### src/rtl/serial_adder.sv
// Bit-serial adder: one full-adder cell plus a carry flop, LSB first, one bit per clock.
// Operands are latched on start; sum, cout and overflow are registered and held until the next done.
module serial_adder #(
  parameter int unsigned WIDTH = 8
) (
  input  logic             clk,
  input  logic             rst_n,
  input  logic             start,
  input  logic [WIDTH-1:0] a,
  input  logic [WIDTH-1:0] b,
  input  logic             cin,
  output logic             busy,
  output logic             done,
  output logic [WIDTH-1:0] sum,
  output logic             cout,
  output logic             overflow
);

  localparam int unsigned CntW = $clog2(WIDTH);

  typedef enum logic [1:0] {StIdle, StRun, StDone} state_e;

  state_e state_q, state_d;

  logic [WIDTH-1:0] a_q, a_d;
  logic [WIDTH-1:0] b_q, b_d;
  logic [WIDTH-1:0] res_q, res_d;
  logic [WIDTH-1:0] sum_q, sum_d;
  logic             carry_q, carry_d;
  logic             cout_q, cout_d;
  logic             ovf_q, ovf_d;
  logic [CntW-1:0]  count_q, count_d;

  logic bit_s;
  logic carry_new;
  logic last_bit;
  logic accept;

  assign bit_s     = a_q[0] ^ b_q[0] ^ carry_q;
  assign carry_new = (a_q[0] & b_q[0]) | (a_q[0] & carry_q) | (b_q[0] & carry_q);
  assign last_bit  = (count_q == CntW'(WIDTH - 1));
  // Start is honoured in DONE as well as IDLE so back-to-back adds lose no cycle.
  assign accept    = start && (state_q == StIdle || state_q == StDone);

  always_ff @(posedge clk) begin
    if (!rst_n) begin
      state_q <= StIdle;
    end else begin
      state_q <= state_d;
    end
  end

  always_comb begin
    state_d = state_q;
    unique case (state_q)
      StIdle:  if (start) state_d = StRun;
      StRun:   if (last_bit) state_d = StDone;
      StDone:  state_d = start ? StRun : StIdle;
      default: state_d = StIdle;
    endcase
  end

  always_comb begin
    busy = 1'b0;
    done = 1'b0;
    unique case (state_q)
      StRun:   busy = 1'b1;
      StDone:  done = 1'b1;
      default: ;
    endcase
  end

  always_comb begin
    a_d     = a_q;
    b_d     = b_q;
    res_d   = res_q;
    sum_d   = sum_q;
    carry_d = carry_q;
    cout_d  = cout_q;
    ovf_d   = ovf_q;
    count_d = count_q;
    if (accept) begin
      a_d     = a;
      b_d     = b;
      carry_d = cin;
      count_d = '0;
    end else if (state_q == StRun) begin
      res_d   = {bit_s, res_q[WIDTH-1:1]};
      a_d     = a_q >> 1;
      b_d     = b_q >> 1;
      carry_d = carry_new;
      count_d = count_q + CntW'(1);
      if (last_bit) begin
        sum_d  = {bit_s, res_q[WIDTH-1:1]};
        cout_d = carry_new;
        // carry_q is the carry into the MSB on the last bit.
        ovf_d  = carry_q ^ carry_new;
      end
    end
  end

  always_ff @(posedge clk) begin
    if (!rst_n) begin
      a_q     <= '0;
      b_q     <= '0;
      res_q   <= '0;
      sum_q   <= '0;
      carry_q <= 1'b0;
      cout_q  <= 1'b0;
      ovf_q   <= 1'b0;
      count_q <= '0;
    end else begin
      a_q     <= a_d;
      b_q     <= b_d;
      res_q   <= res_d;
      sum_q   <= sum_d;
      carry_q <= carry_d;
      cout_q  <= cout_d;
      ovf_q   <= ovf_d;
      count_q <= count_d;
    end
  end

  assign sum      = sum_q;
  assign cout     = cout_q;
  assign overflow = ovf_q;

endmodule
### config.mk
export PLATFORM = asap7
export DESIGN_NAME = serial_adder
export DESIGN_NICKNAME = d
export VERILOG_FILES = /design/src/rtl/serial_adder.sv
export SDC_FILE = /design/constraint.sdc
export NUM_CORES = 1
export LEC_CHECK = 0
export BUFFER_PORTS_ARGS = -buffer_cell BUFx3_ASAP7_75t_R
export CAP_MARGIN = 20
export CORE_UTILIZATION = 35
export CORNER = BC
export CTS_CLUSTER_SIZE = 30
export DETAILED_ROUTE_END_ITERATION = 10
export GPL_ROUTABILITY_DRIVEN = 0
export GPL_TIMING_DRIVEN = 0
export PLACE_DENSITY_LB_ADDON = 0.05
export SLEW_MARGIN = 20
export SYNTH_ARGS = -nofsm -noshare
export SYNTH_HDL_FRONTEND = slang
export SYNTH_SLANG_ARGS = --single-unit
### constraint.sdc
# times in ps, capacitances in fF
create_clock -name clk -period 220 [get_ports clk]
set_input_delay 55 -clock clk [delete_from_list [all_inputs] [get_ports clk]]
set_output_delay 55 -clock clk [all_outputs]
set_load 10 [all_outputs]
==> results of run 1 <==
critical path, cell delays in order (launching register included):
cell      delay, ps
DFFHQNx1         41
BUFx6f           19
INVx5            14
AND2x2           19
BUFx3            20
worst max path at each step:
stage | from | endpoint | slack [ps] | cells after the start
6_report | state_q[1] | done | 7 | 4
3_3_place_gp | state_q[1] | done | 29 | 5
5_1_grt | state_q[0] | busy | 0.4 | 5
3_5_place_dp | state_q[1] | done | 30 | 5
4_1_cts | state_q[0] | done | 2 | 4
2_1_floorplan | state_q[1] | done | 48 | 4
layer usage:
layer  global-route usage [%]  vias to the layer above  wire (um)
M1                          -                      813          -
M2                       13.8                     1036        242
M3                       12.9                       79        276
M4                       2.25                       27         31
M5                       2.00                        0         20
M6                          0                        0          0
M7                          0                        -          0
through the flow:
stage	cell area [um^2]	std cells
2_1_floorplan	27.0	213
3_3_place_gp	31.5	307
3_5_place_dp	31.5	307
4_1_cts	32.2	315
5_1_grt	32.3	315
6_report	32.3	315
cell usage after synthesis, drive strengths merged:
master / count
AO31: 2
BUF: 20
AO21: 17
OR4: 11
OA211: 24
OA21: 8
AND3: 6
AOI221: 2
FA: 1
NOR2: 1
NAND2: 2
AO32: 13
DFFHQN: 39
AND2: 12
OR3: 10
AND4: 1
INV: 41
XOR2: 1
OAI21: 2
area by class of cell:
class | instances | area share, %
buffer | 19 | 4.97
clock buffer | 8 | 2.08
inverter | 41 | 5.83
multi-input combinational | 113 | 37.5
sequential | 39 | 35.2
tap | 64 | 5.78
timing repair buffer | 31 | 8.59
cells by family (layout without fill, tap and decap cells):
logic type	after synthesis	count (layout)	synth area share [%]
compound gates	68	68	28.6
xor+xnor	1	1	0.594
fa+ha+maj	1	1	0.756
buf+inv	61	99	13.0
flops	39	39	42.1
simple gates	43	43	14.9
repair_timing:
item                                    4_1_cts  5_1_grt
setup buffers                                 1        0
gates resized for setup                       0        5
pin swaps                                     1        0
endpoints found under the setup margin        2        2
flip-flops by register name (all words and copies together), names as in the netlist:
name and count:
a_q 8, b_q 8, carry_q 1, count_q 3, cout 1, overflow 1, res_q 7, state_q 2
sum 8
report_power, final:
| group | switching, mW | internal [mW] | total (mW) |
|---|---|---|---|
| Clock | 0.0895 | 0.0583 | 0.148 |
| Sequential | 0.00596 | 0.287 | 0.293 |
| Combinational | 0.0522 | 0.0556 | 0.108 |
==> impl_metrics.py, run 1 <==
metrics = {
    "cts": {
        "cts.path.max_buffers": 2,
        "tritoncts": "built",
        "cts_max_level": 2,
        "path_clk_slew_ps": 27,
        "cts_sinks": 39,
        "ctsHoldBuffers": 0,
        "clk_latency_ps": 39,
        "cts-root-buf": "BUFx2",
        "numCtsBuffers": 5,
    },
    "layout": {
        "most-common-layout-cells": "39 x INVx1, 39 x DFFHQNx1, 32 x BUFx3",
        "nFillCells": 416,
        "multiInputGateArea_um2": 12.1,
        "drive_gt1_share_pct": 43.4,
        "area.sequential_um2": 11.4,
        "syn_to_final_growth_pct": 19.6,
        "final_util_pct": 42.7,
        "num_antenna_cells": 0,
        "finalNetCount": 271,
    },
    "sta": {
        "timing.fmax_mhz": 4700,
        "holdWs_ps": 27.9,
        "tns_ps": 0,
        "finalHoldViolations": 0,
        "setup_ws_ps": 7.11,
        "tightest_slew_ps": 36.1,
        "finalSetupViolCount": 0,
        "max_slew_margin_pct": 88.7,
        "fin_crit_sh_pct": 96.8,
        "slew_violations": 0,
        "fin_crit_ps": 213,
        "fin_skew_ps": 3.39,
        "rsz0062_at_grt": "no",
    },
    "route": {
        "drt_iter0_markers": 72,
        "wl_per_cell_um": 1.81,
        "ant_nets": 0,
        "route.detailed.drc": 0,
        "first_pass_iters": 3,
        "wl_um": 571,
        "via_per_inst": 6.21,
        "vias": 1955,
    },
    "die": {
        "die-area_um2": 116,
        "row_count": 32,
        "fp.dieH_um": 10.8,
        "core_um2": 75.6,
        "die_w_um": 10.8,
        "initial_utilization_pct": 35.7,
        "num_io_pins": 32,
    },
    "worst_setup_path": {
        "r2r-start": "count_q[0]",
        "crit_required_ps": 165,
        "crit_fanout": 19,
        "rr_worst_depth": 4,
        "endpoint_kind": "primary output",
        "rrSetupSlack_ps": 65,
        "r2r_end": "sum[4]",
        "critical_path_class": "reg2out",
        "startpoint_type": "flop",
        "crit_arrival_ps": 158,
    },
    "status": {
        "status": "finished clean",
    },
    "min_path": {
        "hold_path.startpoint": "b[1]",
        "hold_depth": 3,
        "holdCritPathClass": "in2reg",
        "hold_path_end": "b_q[1]",
    },
    "synth": {
        "ys_ff_latch": 39,
        "syn_avg_cell_area_um2": 0.127,
        "ys_warn_count": 1,
        "netlist_instances": 213,
        "synth_cell_types": 25,
        "synth_top_area_share_pct": 42.1,
        "synth_area_leader_cell": "DFFHQNx1",
        "netlist_area_um2": 27.0,
        "ys_top_cells_by_area": "DFFHQNx1 42%, OA211x2 10%, INVx1 6.3%",
        "ys_seq_area_share_pct": 42.1,
        "synth_fp_nets": 234,
    },
    "power": {
        "peakVddDrop_uv": 3550,
        "power_uw": 549,
        "powerDensity_nw_per_um2": 17000,
        "p_leak_nw": 20.7,
    },
    "grt": {
        "grt_pass1_wl_um": 905,
        "grt_max_degree": 20,
        "first_global_vias": 1948,
        "grt_overflow": 0,
        "track_usage_pct": 6.37,
    },
    "place": {
        "numPortBuffers": 30,
        "dp_hpwl_um": 403,
        "place_ws_ps": 30.3,
    },
    "flow_run": {
        "max_cap_violations": 0,
    },
}
Note: power is estimated with default switching activity, not from simulation.
==> inputs of run 2 (changes only) <==
--- a/config.mk
+++ b/config.mk
@@ -7,6 +7,8 @@
 export LEC_CHECK = 0
 export BUFFER_PORTS_ARGS = -buffer_cell BUFx3_ASAP7_75t_R
 export CAP_MARGIN = 20
+export CELL_PAD_IN_SITES_DETAIL_PLACEMENT = 1
+export CELL_PAD_IN_SITES_GLOBAL_PLACEMENT = 2
 export CORE_UTILIZATION = 35
 export CORNER = BC
 export CTS_CLUSTER_SIZE = 30
==> run 2 against run 1 <==
Against the previous run:
- non-clock buffer count did not move
- critical path depth unchanged
- clock power grew 10%
- final area grew 0.18%
- flip-flop and latch count did not move
- fmax fell by 0.10%
- register-to-register slack hardly changed
- count of clock-buffer cells in the layout shrank 1
- sequential share of layout area decreased by 0.064 points
- first-iteration DRC count increased by 17%
- critical path type unchanged
- largest power group unchanged
==> impl_metrics.py, run 2 (synthesis gave the netlist of run 1 again) <==
metrics = {
    "grt": {
        "first_global_vias": 2060,
        "track_usage_pct": 6.81,
        "grt_pass1_wl_um": 973,
        "grt_overflow": 0,
        "grt_max_degree": 20,
    },
    "route": {
        "via_per_inst": 6.58,
        "ant_nets": 0,
        "route.detailed.drc": 0,
        "wl_m3_um": 293,
        "route.m4.wl_um": 45,
        "highest_layer": "M5",
        "wl_per_cell_um": 1.96,
        "drt_iter0_markers": 84,
        "first_pass_iters": 4,
        "vias": 2066,
        "wl_m2_um": 260,
        "wl_um": 615,
    },
    "sta": {
        "finalHoldViolations": 0,
        "setup_ws_ps": 6.89,
        "slew_violations": 0,
        "finalSetupViolCount": 0,
        "tns_ps": 0,
        "rsz0062_at_grt": "no",
        "timing.fmax_mhz": 4690,
        "fin_crit_sh_pct": 96.9,
        "fin_crit_ps": 213,
        "max_slew_margin_pct": 88.1,
        "fin_skew_ps": 2.96,
        "tightest_slew_ps": 38.0,
    },
    "min_path": {
        "hold_path_end": "b_q[2]",
        "holdCritPathClass": "in2reg",
        "hold_path.startpoint": "b[2]",
        "hold_depth": 3,
    },
    "layout": {
        "drive_gt1_share_pct": 43.6,
        "postLayoutCellArea_um2": 32.3,
        "multiInputGateArea_um2": 12.1,
        "most-common-layout-cells": "39 x DFFHQNx1, 38 x INVx1, 32 x BUFx3",
        "area.sequential_um2": 11.4,
        "finalNetCount": 271,
        "nFillCells": 483,
        "num_antenna_cells": 0,
        "finalNonFillerCells": 314,
        "final_common_cell": "DFFHQNx1",
        "syn_to_final_growth_pct": 19.8,
    },
    "worst_setup_path": {
        "rr_worst_depth": 4,
        "crit_buf_inv": 3,
        "r2r_end": "cout",
        "crit_arrival_ps": 158,
        "crit_required_ps": 165,
        "rrSetupSlack_ps": 63,
        "cp_top_family": "buffers and inverters",
        "cp_slowest_cell": "DFFHQNx1",
        "startpoint_type": "flop",
        "critical_path_class": "reg2out",
        "crit_chain": "BUFx6f > INVx5 > AND2x2 > BUFx3",
        "cpPeakStageDelay_ps": 41,
        "crit_fanout": 19,
        "r2r-start": "count_q[0]",
        "endpoint_kind": "primary output",
        "crit_start": "state_q[1]",
    },
    "cts": {
        "cts-root-buf": "BUFx2",
        "cts.path.max_buffers": 2,
        "numCtsBuffers": 5,
        "cts_sinks": 39,
        "cts_max_level": 2,
        "clk_latency_ps": 39,
        "tritoncts": "built",
        "path_clk_slew_ps": 27,
    },
    "place": {
        "post-place-cells": 307,
        "dpl-instance-area_um2": 31.5,
        "numPortBuffers": 30,
        "place_ws_ps": 29.8,
        "dp_hpwl_um": 427,
    },
    "status": {
        "status": "finished clean",
    },
    "power": {
        "peakVddDrop_uv": 3970,
        "power_uw": 565,
        "powerDensity_nw_per_um2": 17500,
        "p_leak_nw": 20.8,
    },
    "die": {
        "core_um2": 75.6,
        "fp.dieH_um": 10.8,
        "row_count": 32,
        "num_io_pins": 32,
        "initial_utilization_pct": 35.7,
        "die-area_um2": 116,
        "die_w_um": 10.8,
    },
    "flow_run": {
        "max_cap_violations": 0,
    },
}
[run 2: tightest hold or removal path: stages]
cell	delay, ps
BUFx3	10
OAI21x1	7
AOI221x1	8
[run 2: how the worst max path moves through the flow]
stage	endpoint	slack, ps	cells after the start
final	done	7	4
after global routing	done	0.9	4
after CTS	done	1	4
after detailed placement	done	30	5
after global placement	done	29	5
after floorplan	done	48	4
[run 2: timing repair]
action	in CTS	in global routing
gates resized for setup	0	6
setup buffers	1	0
pin swaps	1	0
hold buffers	0	0
hold endpoints to repair	0	0
setup endpoints to repair	2	2
[run 2: final cells by class]
cell class                 instances  area share, %
buffer                            19           4.96
clock buffer                       7           2.21
inverter                          41           5.86
multi-input combinational        113           37.4
sequential                        39           35.2
tap                               64           5.77
timing repair buffer              31           8.57
[run 2: layer usage]
layer / up-vias / track usage [%]
M3: 110 / 13.8
M1: 812 / -
M5: 0 / 2.15
M2: 1122 / 15.2
M4: 22 / 2.10
M6: 0 / 0
M7: - / 0
[run 2: through the flow]
stage / hold WS, ps / utilization, %
after CTS: 26.9 / 42.6
after floorplan: 37.6 / -
after detailed placement: 39.2 / 41.6
after global routing: 26.9 / 42.8
final: 27.5 / 42.8
after global placement: 38.8 / 41.6
[run 2: where the power goes]
| group | internal, mW | total (mW) | switching, mW |
|---|---|---|---|
| clock network | 0.0725 | 0.163 | 0.0910 |
| logic | 0.0557 | 0.109 | 0.0532 |
| registers | 0.287 | 0.293 | 0.00615 |
